File: src/rtl/dbf_pkg.sv
// dbf_pkg: shared definitions for the DBF firing-cycle sequencer and channel bank.
// Holds the sequencer state encoding and the default address/counter widths,
// which must stay aligned with the channel-side ADDR_WD.
package dbf_pkg;

  // Delay LUT address width, shared with every dbf_chNN instance.
  localparam int DBF_ADDR_WD = 6;
  // Width of the TX/DEAD window and zone-length counters.
  localparam int DBF_CNT_WD  = 16;

  // Firing-cycle FSM states; the encoding is fixed so debug taps stay stable.
  typedef enum logic [2:0] {
    ST_IDLE = 3'd0,
    ST_TX   = 3'd1,
    ST_DEAD = 3'd2,
    ST_RX   = 3'd3,
    ST_FIN  = 3'd4
  } dbf_seq_state_e;

endpackage

File: src/rtl/dbf_seq_cnt.sv
// dbf_seq_cnt: loadable down-counter with a zero flag.
// A load takes priority over a decrement, and the count saturates at zero,
// so the zero flag stays valid for the cycle the FSM acts on it.
module dbf_seq_cnt #(
  parameter int W = 16
) (
  input  logic         clk,
  input  logic         rst_n,
  input  logic         i_load,
  input  logic [W-1:0] i_load_val,
  input  logic         i_dec,
  output logic         o_zero
);

  logic [W-1:0] r_cnt;

  // Count register: synchronous reset, load, then saturating decrement.
  always_ff @(posedge clk) begin
    if (!rst_n) begin
      r_cnt <= '0;
    end else if (i_load) begin
      r_cnt <= i_load_val;
    end else if (i_dec && (r_cnt != '0)) begin
      r_cnt <= r_cnt - W'(1);
    end else begin
      r_cnt <= r_cnt;
    end
  end

  assign o_zero = (r_cnt == '0);

endmodule

File: src/rtl/dbf_rx_sequencer.sv
// dbf_rx_sequencer: firing-cycle controller for the DBF channel array.
// Sequence per trigger: TX window, dead time, RX with one delay-LUT update
// per focal zone, then a one-cycle done pulse. All outputs are registered.
// Optional feature macro: DBF_SEQ_ABORT_EN adds the 'abort' input, which
// cuts a running firing short and jumps to FIN.
module dbf_rx_sequencer
  import dbf_pkg::*;
#(
  parameter int ADDR_WD = DBF_ADDR_WD,
  parameter int CNT_WD  = DBF_CNT_WD
) (
  input  logic               clk,
  input  logic               rst_n,
  input  logic               trig,
  input  logic [CNT_WD-1:0]  tx_len,
  input  logic [CNT_WD-1:0]  dead_len,
  input  logic [CNT_WD-1:0]  zone_len,
  input  logic [ADDR_WD-1:0] num_zones,
`ifdef DBF_SEQ_ABORT_EN
  input  logic               abort,
`endif
  output logic               tx_en,
  output logic               start,
  output logic [ADDR_WD-1:0] dbf_lut_addr,
  output logic               dbf_lut_we,
  output logic               busy,
  output logic               done
);

  dbf_seq_state_e     r_state;

  // Shadow copies of the configuration, frozen for the whole firing.
  logic [CNT_WD-1:0]  r_dead_len;
  logic [CNT_WD-1:0]  r_zone_ld;
  logic [ADDR_WD-1:0] r_num_zones;

  logic               r_tx_en;
  logic               r_start;
  logic [ADDR_WD-1:0] r_addr;
  logic               r_we;
  logic               r_busy;
  logic               r_done;

  logic               w_abort;
  logic               w_win_zero;
  logic               w_zone_zero;
  logic               w_win_load;
  logic [CNT_WD-1:0]  w_win_val;
  logic               w_win_dec;
  logic               w_zone_load;
  logic               w_zone_dec;

`ifdef DBF_SEQ_ABORT_EN
  assign w_abort = abort;
`else
  assign w_abort = 1'b0;
`endif

  // Counter control: which window/zone reload happens on this edge.
  always_comb begin
    w_win_load  = 1'b0;
    w_win_val   = '0;
    w_zone_load = 1'b0;
    w_win_dec   = (r_state == ST_TX) || (r_state == ST_DEAD);
    w_zone_dec  = (r_state == ST_RX);
    case (r_state)
      ST_IDLE: begin
        if (trig) begin
          w_win_load = 1'b1;
          w_win_val  = (tx_len == '0) ? '0 : (tx_len - CNT_WD'(1));
        end else begin
          w_win_load = 1'b0;
        end
      end
      ST_TX: begin
        if (w_win_zero && (r_dead_len != '0)) begin
          w_win_load = 1'b1;
          w_win_val  = r_dead_len - CNT_WD'(1);
        end else if (w_win_zero) begin
          w_zone_load = 1'b1;
        end else begin
          w_win_load = 1'b0;
        end
      end
      ST_DEAD: begin
        if (w_win_zero) begin
          w_zone_load = 1'b1;
        end else begin
          w_zone_load = 1'b0;
        end
      end
      ST_RX: begin
        if (w_zone_zero && (r_addr < r_num_zones)) begin
          w_zone_load = 1'b1;
        end else begin
          w_zone_load = 1'b0;
        end
      end
      default: begin
        w_win_load  = 1'b0;
        w_zone_load = 1'b0;
      end
    endcase
  end

  dbf_seq_cnt #(.W(CNT_WD)) u_win_cnt (
    .clk        (clk),
    .rst_n      (rst_n),
    .i_load     (w_win_load),
    .i_load_val (w_win_val),
    .i_dec      (w_win_dec),
    .o_zero     (w_win_zero)
  );

  dbf_seq_cnt #(.W(CNT_WD)) u_zone_cnt (
    .clk        (clk),
    .rst_n      (rst_n),
    .i_load     (w_zone_load),
    .i_load_val (r_zone_ld),
    .i_dec      (w_zone_dec),
    .o_zero     (w_zone_zero)
  );

  // Firing FSM with shadow capture and registered channel-facing outputs.
  always_ff @(posedge clk) begin
    if (!rst_n) begin
      r_state     <= ST_IDLE;
      r_dead_len  <= '0;
      r_zone_ld   <= '0;
      r_num_zones <= '0;
      r_tx_en     <= 1'b0;
      r_start     <= 1'b0;
      r_addr      <= '0;
      r_we        <= 1'b0;
      r_busy      <= 1'b0;
      r_done      <= 1'b0;
    end else begin
      r_we   <= 1'b0;
      r_done <= 1'b0;
      case (r_state)
        ST_IDLE: begin
          if (trig) begin
            r_dead_len  <= dead_len;
            r_zone_ld   <= (zone_len == '0) ? '0 : (zone_len - CNT_WD'(1));
            r_num_zones <= num_zones;
            r_tx_en     <= 1'b1;
            r_busy      <= 1'b1;
            r_state     <= ST_TX;
          end else begin
            r_state <= ST_IDLE;
          end
        end
        ST_TX: begin
          if (w_abort) begin
            r_tx_en <= 1'b0;
            r_done  <= 1'b1;
            r_state <= ST_FIN;
          end else if (w_win_zero && (r_dead_len != '0)) begin
            r_tx_en <= 1'b0;
            r_state <= ST_DEAD;
          end else if (w_win_zero) begin
            // Zero dead time: first RX cycle directly follows TX.
            r_tx_en <= 1'b0;
            r_start <= 1'b1;
            r_we    <= 1'b1;
            r_addr  <= '0;
            r_state <= ST_RX;
          end else begin
            r_state <= ST_TX;
          end
        end
        ST_DEAD: begin
          if (w_abort) begin
            r_done  <= 1'b1;
            r_state <= ST_FIN;
          end else if (w_win_zero) begin
            r_start <= 1'b1;
            r_we    <= 1'b1;
            r_addr  <= '0;
            r_state <= ST_RX;
          end else begin
            r_state <= ST_DEAD;
          end
        end
        ST_RX: begin
          if (w_abort) begin
            r_start <= 1'b0;
            r_done  <= 1'b1;
            r_state <= ST_FIN;
          end else if (w_zone_zero && (r_addr < r_num_zones)) begin
            // Next focal zone; compare-before-increment means no wrap.
            r_addr  <= r_addr + ADDR_WD'(1);
            r_we    <= 1'b1;
            r_state <= ST_RX;
          end else if (w_zone_zero) begin
            r_start <= 1'b0;
            r_done  <= 1'b1;
            r_state <= ST_FIN;
          end else begin
            r_state <= ST_RX;
          end
        end
        ST_FIN: begin
          r_busy  <= 1'b0;
          r_state <= ST_IDLE;
        end
        default: begin
          r_tx_en <= 1'b0;
          r_start <= 1'b0;
          r_busy  <= 1'b0;
          r_state <= ST_IDLE;
        end
      endcase
    end
  end

  assign tx_en        = r_tx_en;
  assign start        = r_start;
  assign dbf_lut_addr = r_addr;
  assign dbf_lut_we   = r_we;
  assign busy         = r_busy;
  assign done         = r_done;

endmodule

File: config.mk
export PLATFORM = asap7
export DESIGN_NAME = dbf_rx_sequencer
export DESIGN_NICKNAME = d
export VERILOG_FILES = /design/src/rtl/dbf_pkg.sv /design/src/rtl/dbf_seq_cnt.sv /design/src/rtl/dbf_rx_sequencer.sv
export SDC_FILE = /design/constraint.sdc
export NUM_CORES = 1
export LEC_CHECK = 0
export ABC_CLOCK_PERIOD_IN_PS = 1190
export BUFFER_PORTS_ARGS = -buffer_cell BUFx4_ASAP7_75t_R
export CORE_MARGIN = 3
export CORE_UTILIZATION = 35
export CORNER = TC
export DETAILED_ROUTE_END_ITERATION = 12
export GPL_ROUTABILITY_DRIVEN = 0
export HOLD_SLACK_MARGIN = 6.0
export PLACE_DENSITY = 0.61
export SYNTH_ARGS = -nofsm -noshare
export SYNTH_HDL_FRONTEND = slang
export SYNTH_HIERARCHICAL = 1
export SYNTH_MINIMUM_KEEP_SIZE = 0
export SYNTH_SLANG_ARGS = --single-unit
File: constraint.sdc
# times in ps, capacitances in fF
create_clock -name clk -period 1190 [get_ports clk]
set_input_delay 178.5 -clock clk [delete_from_list [all_inputs] [get_ports clk]]
set_output_delay 178.5 -clock clk [all_outputs]
set_load 5 [all_outputs]
==> results.md, run 1 <==
* Layout area overhead at 11.00%
* Crit end category: flop
* Cts bufs inserted at 9
* Root Buffer: BUFx4
* CP arrival at 678 ps
* Switch Pwr at 0.1664 mW
* Largest net degree at the start of global routing at 106
* Hold_sp: r_zone_ld[11]$_SDFFE_PN0P_
* Leak pwr at 81.79 nW
* Area contributors post-synth: DFFHQNx1, NAND2x1, OA211x2
* H-tree Lvls at 3
* Drc violations at 0
* Setup WS pre-CTS at 574.4 ps
* Synth cell count leaders: DFFHQNx1, INVx1, NAND2x1
* Mean Syn Cell Area at 0.1231 um2
* Slew @ Worst Pin at 202.8 ps
* P_int at 0.2434 mW
* Top-count cell post-synth: DFFHQNx1
* Clock latency on the worst-skew pair at 66 ps
* CP Max Fanout at 25
* Maximum vdd drop at 0.001199 V
* Die H at 21.20 um
* Synth Warn # at 34
* Switching Share at 0.4060
* Fmax at 1.603 GHz
* Post-CTS Repair Setup Buffers at 0
* Worst R2R Setup Slack at 566 ps
* Die footprint at 449.4 um2
* Yosys top cell by area: DFFHQNx1
* Port buffer count at 67
* Final wirelength at 1794 um
* Setup TNS at 0 ps
* Layout Cells excl Fill at 813
* Row cnt at 55
* Hold path depth at 2
* Final #Nets at 755
* Worst path required time at 1245 ps
* Post-layout util at 0.3983
* Mapped Nets at 714
* CTS tree: done
* Ports at 68
* FFs w/ async S/R, synth at 0
* Worst r2r src: u_win_cnt/r_cnt[0]$_SDFFE_PN0P_
* Max Slew Vio Count at 0
* RSZ-0062 raised after global routing: no
* Post-synth top flop: DFFHQNx1
* Outcome: finished, final reports clean
* CP Launch Type: flop
* Max clock buf depth at 2
* Crit path kind: reg2reg
* DR vias/cell at 7.472
* Clk_skew at 4.075 ps
* Post-DP HPWL at 1387 um
* Sinks on Clock Net at 84
* Worst reg-to-reg path cell count at 12
* Core area at 225.3 um2
* Seq cells post-synth at 84
* Drt wl/cell at 2.207 um
* Synthesized area at 80.85 um2
* Die width at 21.20 um
* First-pass GRT wire length at 2790 um
* HP Class: reg2reg
* Seq pwr share at 0.332
* Post-Synthesis Cells at 657
* MaxCap Viol Count at 0
* Setup-failing EPs final at 0
* Synth cell types at 36
* Synth top area share at 0.3030
* Final min period at 623.7 ps
* Post-DRT Antenna Nets at 0
* Ratio of cells with drive above 1 in the final layout at 0.3556
* DRT iter0 DRCs at 161
* Sequential fraction of the synthesis area at 0.3030
* Cts hold-fix bufs at 0
* Hold Violations, Final at 0
* Post-route setup slack at 566.3 ps
* Grt ovf at 0
* Diode count at 0
* Clock share of power at 0.135
* Initial Util at 0.3588
* Worst-path clk slew at 26 ps
* Hold Path Sink: r_zone_ld[11]$_SDFFE_PN0P_
* Via count at 6075
* Post-route cell area at 89.74 um2
* Placed Cells at 797
* Drt pass-1 iters at 3
* Relative slew slack at 0.3661
* Dpl cell area at 87.92 um2
* Fin crit share at 0.5241
* PD cells at 4568 nW/um2
* Comb power frac at 0.533
* Total Routing Usage GR at 0.04659
* Reg-to-Reg End: u_win_cnt/r_cnt[5]$_SDFFE_PN0P_
* Post-CTS resize count at 0
* Vias in the first global route at 5559
-- logic make-up (layout without fill, tap and decap cells) --
| kind of cell | count (synthesis) | in the layout | synth area share |
|---|---|---|---|
| AND/OR/NAND/NOR | 261 | 261 | 0.3037 |
| AO/OA/AOI/OAI | 172 | 172 | 0.2463 |
| buffers and inverters | 103 | 149 | 0.07304 |
| flip-flops | 84 | 84 | 0.3030 |
| XOR/XNOR | 37 | 37 | 0.07394 |
-- cell usage in the layout, fill, tap and decap left out, drive strengths merged, types with 3 or more instances in the layout --
cell | netlist | layout
AND2 | 40 | 40
AND3 | 39 | 39
AND4 | 36 | 36
AND5 | 8 | 8
AO21 | 25 | 25
AO22 | 14 | 14
AO32 | 13 | 13
AOI21 | 18 | 18
BUF | 38 | 82
DFFHQN | 84 | 84
INV | 65 | 67
NAND2 | 51 | 51
NAND3 | 6 | 6
NOR2 | 18 | 18
NOR3 | 3 | 3
OA21 | 35 | 35
OA211 | 35 | 35
OAI21 | 15 | 15
OAI22 | 9 | 9
OR2 | 15 | 15
OR3 | 35 | 35
OR4 | 8 | 8
XNOR2 | 27 | 27
XOR2 | 10 | 10
-- worst max-delay path, stage by stage (launching register included) --
cell	delay, ps
DFFHQNx1	76
AND3x1	66
AND4x1	55
AND2x2	30
INVx1	17
OR4x1	47
NOR2x1	49
OR2x2	72
INVx1	74
AND5x1	51
AOI21x1	13
AO21x1	19
AND4x1	31
-- routing by layer --
layer	share of wire	vias up	routed length (um)	track usage
M1	-	2418	-	-
M5	0.046	0	83	0.01899
M2	0.37	3284	667	0.09649
M6	0	0	0	0
M7	0	-	0	0
M4	0.10	71	181	0.02036
M3	0.48	302	861	0.09121
-- through the flow --
step | power [mW] | hold slack (ps)
after global routing | 0.4249 | 69.23
after floorplan | 0.3430 | 64.44
final | 0.4099 | 67.70
after global placement | 0.3548 | 68.41
after CTS | 0.4102 | 67.94
after detailed placement | 0.3571 | 68.18
-- worst max-delay path by stage --
stage	endpoint	cells past startpoint	start	slack (ps)
2_1_floorplan	u_win_cnt/r_cnt[7]$_SDFFE_PN0P_	9	tx_len[2]	687
3_3_place_gp	u_win_cnt/r_cnt[5]$_SDFFE_PN0P_	12	u_win_cnt/r_cnt[0]$_SDFFE_PN0P_	584
3_5_place_dp	u_win_cnt/r_cnt[5]$_SDFFE_PN0P_	12	u_win_cnt/r_cnt[0]$_SDFFE_PN0P_	574
4_1_cts	u_win_cnt/r_cnt[5]$_SDFFE_PN0P_	12	u_win_cnt/r_cnt[0]$_SDFFE_PN0P_	575
5_1_grt	u_win_cnt/r_cnt[5]$_SDFFE_PN0P_	12	u_win_cnt/r_cnt[0]$_SDFFE_PN0P_	545
6_report	u_win_cnt/r_cnt[5]$_SDFFE_PN0P_	12	u_win_cnt/r_cnt[0]$_SDFFE_PN0P_	566
-- power by group through the flow --
stage	logic [mW]	registers, mW	clock network [mW]
after floorplan	0.206	0.137	0
after global placement	0.215	0.139	0
after detailed placement	0.217	0.140	0
after CTS	0.218	0.136	0.0560
after global routing	0.229	0.138	0.0588
final	0.219	0.136	0.0552
-- registers in the layout (all words and copies together), names as in the netlist, 3 cells and up --
register / cells
dbf_lut_addr: 6
r_dead_len: 16
r_num_zones: 6
r_state: 3
r_zone_ld: 16
u_win_cnt/r_cnt: 16
u_zone_cnt/r_cnt: 16
-- final cells by class --
type / instances / area (um2)
clock buffer: 14 / 1.677
clock inverter: 2 / 0.1458
fill: 1077 / 135.6
inverter: 65 / 2.843
multi-input combinational: 470 / 50.45
sequential: 84 / 24.49
tap: 110 / 3.208
timing repair buffer: 68 / 6.926
(Power assumes the default switching activity.)
==> run 2: changes to the inputs <==
--- a/config.mk
+++ b/config.mk
@@ -5,7 +5,8 @@
 export SDC_FILE = /design/constraint.sdc
 export NUM_CORES = 1
 export LEC_CHECK = 0
-export ABC_CLOCK_PERIOD_IN_PS = 1190
+export ABC_AREA = 1
+export ABC_CLOCK_PERIOD_IN_PS = 595
 export BUFFER_PORTS_ARGS = -buffer_cell BUFx4_ASAP7_75t_R
 export CORE_MARGIN = 3
 export CORE_UTILIZATION = 35
==> constraint.sdc (replaced) <==
# times in ps, capacitances in fF
create_clock -name clk -period 595 [get_ports clk]
set_input_delay 89.25 -clock clk [delete_from_list [all_inputs] [get_ports clk]]
set_output_delay 89.25 -clock clk [all_outputs]
set_load 5 [all_outputs]
==> results.md, run 2 <==
* Outcome: finished, final reports clean
* Largest net degree at the start of global routing at 51 (-52%)
* Post-DRT Antenna Nets at 0 (unchanged)
* Relative slew slack at 0.1601 (-0.2060)
* Seq cells post-synth at 84 (unchanged)
* Root Buffer: BUFx4
* Final min period at 526.3 ps (-97.41 ps)
* DR vias/cell at 6.446 (-14%)
* CP delay by family, top: simple AND/OR/NAND/NOR gates
* Die width at 22.86 um (+7.8%)
* Drc violations at 0 (unchanged)
* M4 routed WL at 166 um (-8.3%)
* Ports at 68 (unchanged)
* Cts bufs inserted at 9 (unchanged)
* Fin crit share at 0.8845 (+0.3604)
* Grt ovf at 0 (unchanged)
* RSZ-0062 raised after global routing: no
* Row cnt at 61 (+11%)
* Dpl cell area at 107.5 um2 (+22%)
* Mapped Nets at 912 (+28%)
* Via count at 6678 (+9.9%)
* Synthesized area at 99.45 um2 (+23%)
* Cts hold-fix bufs at 0 (unchanged)
* Post-synth top flop: DFFHQNx1
* Worst r2r src: u_zone_cnt/r_cnt[7]$_SDFFE_PN0P_
* CP arrival at 580 ps (-99 ps)
* Switch Pwr at 0.5119 mW (+210%)
* Slew @ Worst Pin at 268.8 ps (+65.93 ps)
* Fmax at 1.900 GHz (+19%)
* Comb power frac at 0.626 (+0.093)
* Final #Nets at 966 (+28%)
* Final hold slack at 52.07 ps (-15.62 ps)
* Layout area overhead at 10.57%
* Worst path required time at 648 ps (-596 ps)
* Commonest cells after routing, fill and taps aside: NAND2x1, INVx1, OAI21x1
* Sequential fraction of the synthesis area at 0.2463 (-0.05668)
* H-tree Lvls at 3 (unchanged)
* Synth cell count leaders: NAND2x1, INVx1, OAI21x1
* Multi-input gate area at 66.37 um2 (+32%)
* P_int at 0.5639 mW (+130%)
* Synth Warn # at 34 (unchanged)
* First-pass GRT wire length at 3122 um (+12%)
* Largest stage delay on the critical path at 78 ps (about the same)
* Die footprint at 522.4 um2 (+16%)
* Post-CTS resize count at 0 (unchanged)
* Area contributors post-synth: DFFHQNx1, OAI21x1, NAND2x1
* MaxCap Viol Count at 0 (unchanged)
* Top Metal Used: M5
* Ratio of cells with drive above 1 in the final layout at 0.2965 (-0.05912)
* Cell Chain, Critical Path: NAND2x2 > NOR2x1 > AND2x2 > AND4x1 > OAI21x1 > INVx1 > OAI21x1 > NAND2x2 > AND2x2 > INVx1 > OAI21x1 > INVx3 > AND2x2 > NOR2x2
* Slowest library cell on the worst path: DFFHQNx1
* Maximum vdd drop at 0.002323 V (+94%)
* PD cells at 9784 nW/um2 (+110%)
* Mean Syn Cell Area at 0.1163 um2 (-5.5%)
* Diode count at 0 (unchanged)
* DRT iter0 DRCs at 92 (-43%)
* M2 wire length at 840 um (+26%)
* Crit path kind: reg2reg
* Clock latency on the worst-skew pair at 68 ps (+2 ps)
* Initial Util at 0.3595 (+0.0007654)
* Routed wl M3 at 864 um (+0.35%)
* Setup-failing EPs final at 0 (unchanged)
* Drt wl/cell at 1.895 um (-14%)
* Leak pwr at 95.92 nW (+17%)
* Clk_skew at 5.561 ps (+1.486 ps)
* Drt pass-1 iters at 4 (+1)
* Crit end category: flop
* Core area at 276.6 um2 (+23%)
* Synth top area share at 0.2463 (-0.05668)
* Post-DP HPWL at 1574 um (+13%)
* Post-Synthesis Cells at 855 (+30%)
* Setup TNS at 0 ps (unchanged)
* CTS tree: done
* Hold Violations, Final at 0 (unchanged)
* Final wirelength at 1963 um (+9.4%)
* Worst setup startpoint: u_zone_cnt/r_cnt[7]$_SDFFE_PN0P_
* FFs w/ async S/R, synth at 0 (unchanged)
* Fillers at 1410 (+31%)
* Max Slew Vio Count at 0 (unchanged)
* CP Buf/Inv Count at 3 (+1)
* Vias in the first global route at 6398 (+15%)
* Die H at 22.86 um (+7.8%)
* Seq pwr share at 0.250 (-0.082)
* Tot Pwr at 1.076 mW (+160%)
* Max clock buf depth at 2 (unchanged)
* Hold_sp: zone_len[0]
* Sinks on Clock Net at 84 (unchanged)
* CP Max Fanout at 24 (-4.0%)
* HP Class: in2reg
* CP Launch Type: flop
* Commonest non-fill, non-tap cell in the layout: NAND2x1
* Synth cell types at 32 (-11%)
* Switching Share at 0.4758 (+0.06972)
* Port buffer count at 67 (unchanged)
* Post-CTS Repair Setup Buffers at 0 (unchanged)
* Worst-path clk slew at 32 ps (+6 ps)
* Reg area at 24.49 um2 (unchanged)
* Clock share of power at 0.124 (-0.011)
* Total Routing Usage GR at 0.04525 (-0.001347)
* Post-route cell area at 110.0 um2 (+23%)
* Yosys top cell by area: DFFHQNx1
* Top-count cell post-synth: NAND2x1
## run 2: cell types whose count changed after synthesis, moves of 14 or more
cell     delta
OAI21x1    +80
NAND2x1    +73
AOI21x1    +56
INVx1      +51
NOR2x1     +49
AND4x1     -31
OA211x2    -31
AND3x1     -24
OR3x1      -24
OA21x2     +17
NAND2x2    +15
AO22x1     -14
NOR2x2     +14
## run 2: kinds of logic (layout without fill, tap and decap cells)
logic type,Yosys count,in the layout,synth area share
buffers and inverters,155,214,0.08635
AOI/OAI and AO/OA,262,262,0.2923
xor gates and xnor gates,31,31,0.04999
and+or+nand+nor,323,323,0.3250
DFF,84,84,0.2463
## run 2: final cells by class
class / count / area share
tap: 122 / 0.03235
clock inverter: 4 / 0.005569
multi-input combinational: 616 / 0.6036
sequential: 84 / 0.2228
timing repair buffer: 75 / 0.06855
clock buffer: 12 / 0.01697
inverter: 123 / 0.05025
## run 2: through the flow
| stage | util | cells | setup slack (ps) |
|---|---|---|---|
| global placement | 0.3886 | 1020 | 78.79 |
| finish | 0.3976 | 1036 | 68.70 |
| CTS | 0.3976 | 1036 | 68.15 |
| global route | 0.3976 | 1036 | 42.88 |
| detailed placement | 0.3886 | 1020 | 68.12 |
| floorplan | - | 855 | 153.6 |
## run 2: worst reg2reg max path, stage delays in order (launching register included)
cell      delay [ps]
DFFHQNx1          78
NAND2x2           22
NOR2x1            28
AND2x2            31
AND4x1            50
OAI21x1           25
INVx1             16
OAI21x1           20
NAND2x2           33
AND2x2            30
INVx1             13
OAI21x1           59
INVx3             59
AND2x2            41
NOR2x2            10
## run 2: routing by layer
| metal | GRT usage | vias to the layer above |
|---|---|---|
| M7 | 0 | - |
| M1 | - | 2848 |
| M3 | 0.08226 | 211 |
| M6 | 0 | 0 |
| M2 | 0.1031 | 3562 |
| M4 | 0.01889 | 57 |
| M5 | 0.01694 | 0 |
## run 2: final timing paths
check / to / slack, ps / depth (start not counted)
worst max-delay path: u_zone_cnt/r_cnt[1]$_SDFFE_PN0P_ / 69 / 14
worst min-delay path: r_zone_ld[0]$_SDFFE_PN0P_ / 52 / 4
worst max register to register: u_zone_cnt/r_cnt[1]$_SDFFE_PN0P_ / 69 / 14
worst min register to register: tx_en$_SDFFE_PN0P_ / 66 / 2
## run 2: power by group through the flow
stage                     clock network [mW]  registers, mW  logic, mW
final                                  0.133          0.269      0.674
after global routing                   0.140          0.272      0.711
after CTS                              0.135          0.269      0.678
after detailed placement                   0          0.277      0.676
after global placement                     0          0.277      0.673
after floorplan                            0          0.273      0.617
==> run 3: changes to the inputs <==
--- a/config.mk
+++ b/config.mk
@@ -14,7 +14,7 @@
 export DETAILED_ROUTE_END_ITERATION = 12
 export GPL_ROUTABILITY_DRIVEN = 0
 export HOLD_SLACK_MARGIN = 6.0
-export PLACE_DENSITY = 0.61
+export PLACE_DENSITY_LB_ADDON = 0.25
 export SYNTH_ARGS = -nofsm -noshare
 export SYNTH_HDL_FRONTEND = slang
 export SYNTH_HIERARCHICAL = 1
==> results.md, run 3 (same netlist as run 2, synthesis figures left out) <==
* Slew @ Worst Pin at 262.2 ps (-6.576 ps)
* Post-route cell area at 110.2 um2 (+0.20%)
* Maximum vdd drop at 0.002193 V (-5.6%)
* MaxCap Viol Count at 0 (unchanged)
* Final min period at 521.6 ps (-4.710 ps)
* Core area at 276.6 um2 (unchanged)
* Max clock buf depth at 2 (unchanged)
* Outcome: finished, final reports clean
* Setup WS pre-CTS at 69.77 ps (+1.655 ps)
* Hold path depth at 4 (unchanged)
* Worst path required time at 651 ps (+2 ps)
* Total Routing Usage GR at 0.04769 (+0.002441)
* CP Launch Type: flop
* Worst r2r src: u_zone_cnt/r_cnt[7]$_SDFFE_PN0P_
* Tot Pwr at 1.061 mW (-1.4%)
* Final #Nets at 969 (+0.31%)
* Diode count at 0 (unchanged)
* PD cells at 9626 nW/um2 (-1.6%)
* Max Slew Vio Count at 0 (unchanged)
* Leak pwr at 95.66 nW (-0.27%)
* Die width at 22.86 um (unchanged)
* Worst reg-to-reg path cell count at 14 (unchanged)
* CP arrival at 577 ps (-2 ps)
* Post-DP HPWL at 1652 um (+5.0%)
* Clock latency on the worst-skew pair at 70 ps (+2 ps)
* Drt wl/cell at 1.960 um (+3.4%)
* Row cnt at 61 (unchanged)
* CP Max Fanout at 24 (unchanged)
* Post-CTS Repair Setup Buffers at 0 (unchanged)
* Post-DRT Antenna Nets at 0 (unchanged)
* Routed wl M3 at 913 um (+5.7%)
* Sinks on Clock Net at 84 (unchanged)
* Reg-to-Reg End: u_zone_cnt/r_cnt[1]$_SDFFE_PN0P_
* Final hold slack at 50.94 ps (-1.133 ps)
* Fmax at 1.917 GHz (+0.90%)
* Dpl cell area at 107.8 um2 (+0.30%)
* DR vias/cell at 6.449 (about the same)
* HP Class: in2reg
* Die H at 22.86 um (unchanged)
* Hold Violations, Final at 0 (unchanged)
* Grt ovf at 0 (unchanged)
* Crit path to: u_zone_cnt/r_cnt[1]$_SDFFE_PN0P_
* Cts hold-fix bufs at 0 (unchanged)
* Drt pass-1 iters at 4 (unchanged)
* Post-CTS resize count at 0 (unchanged)
* Worst setup startpoint: u_zone_cnt/r_cnt[7]$_SDFFE_PN0P_
* Initial Util at 0.3595 (unchanged)
* M2 wire length at 877 um (+4.4%)
* Post-layout util at 0.3983 (+0.0007910)
* Commonest cells after routing, fill and taps aside: NAND2x1, INVx1, OAI21x1
* RSZ-0062 raised after global routing: no
* Via count at 6701 (+0.34%)
* Final wirelength at 2036 um (+3.7%)
* Ratio of cells with drive above 1 in the final layout at 0.2988 (+0.002302)
* Layout area overhead at 10.79%
* Fin crit share at 0.8766 (-0.007916)
* Vias in the first global route at 6402 (+0.063%)
* DRT iter0 DRCs at 91 (-1.1%)
* H-tree Lvls at 3 (unchanged)
* Worst-path clk slew at 32 ps (about the same)
* Ports at 68 (unchanged)
* Cts bufs inserted at 9 (unchanged)
* First-pass GRT wire length at 3258 um (+4.4%)
* Crit path kind: reg2reg
* Commonest non-fill, non-tap cell in the layout: NAND2x1
* M4 routed WL at 176 um (+6.0%)
* Largest net degree at the start of global routing at 51 (unchanged)
* Setup TNS at 0 ps (unchanged)
* Die footprint at 522.4 um2 (unchanged)
* Port buffer count at 67 (unchanged)
* Worst R2R Setup Slack at 73 ps (+5 ps)
* CTS tree: done
* Relative slew slack at 0.1807 (+0.02055)
* Clk_skew at 7.301 ps (+1.740 ps)
* Drc violations at 0 (unchanged)
* Crit end category: flop
* Layout Cells excl Fill at 1039 (+0.29%)
* Post-route setup slack at 73.41 ps (+4.710 ps)
* Setup-failing EPs final at 0 (unchanged)
* Root Buffer: BUFx4
* Placed Cells at 1023 (+0.29%)
-- run 3: power breakdown --
group          internal [mW]  switching [mW]  leakage, nW
Sequential             0.228          0.0411         18.8
Combinational          0.271           0.407         74.6
Clock                 0.0375          0.0757         2.29
-- run 3: layout make-up --
cell class	count	area, um2
Timing Repair Buffer	78	7.859
Fill cell	1426	166.4
Inverter	123	5.526
Tap cell	122	3.558
Clock inverter	7	1.458
Sequential cell	84	24.49
Clock buffer	9	0.9185
Multi-Input combinational cell	616	66.37
-- run 3: per-layer routing --
layer | vias to the layer above | share of wire | global-route usage
M4 | 40 | 0.086 | 0.02241
M5 | 0 | 0.034 | 0.01408
M6 | 0 | 0 | 0
M2 | 3611 | 0.43 | 0.1095
M3 | 196 | 0.45 | 0.08684
M1 | 2854 | - | -
M7 | - | 0 | 0
-- run 3: how the worst min path moves through the flow --
stage	slack, ps	startpoint	endpoint
3_5_place_dp	65	tx_en$_SDFFE_PN0P_	tx_en$_SDFFE_PN0P_
4_1_cts	48	zone_len[0]	r_zone_ld[0]$_SDFFE_PN0P_
5_1_grt	48	zone_len[0]	r_zone_ld[0]$_SDFFE_PN0P_
3_3_place_gp	66	tx_en$_SDFFE_PN0P_	tx_en$_SDFFE_PN0P_
6_report	51	zone_len[0]	r_zone_ld[0]$_SDFFE_PN0P_
2_1_floorplan	61	tx_en$_SDFFE_PN0P_	tx_en$_SDFFE_PN0P_
-- run 3: critical path: stages, from the launching register on --
cell	delay, ps
DFFHQNx1	78
NAND2x2	21
NOR2x1	28
AND2x2	30
AND4x1	49
OAI21x1	24
INVx1	17
OAI21x1	20
NAND2x2	34
AND2x2	29
INVx1	13
OAI21x1	60
INVx3	53
AND2x2	40
NOR2x2	10
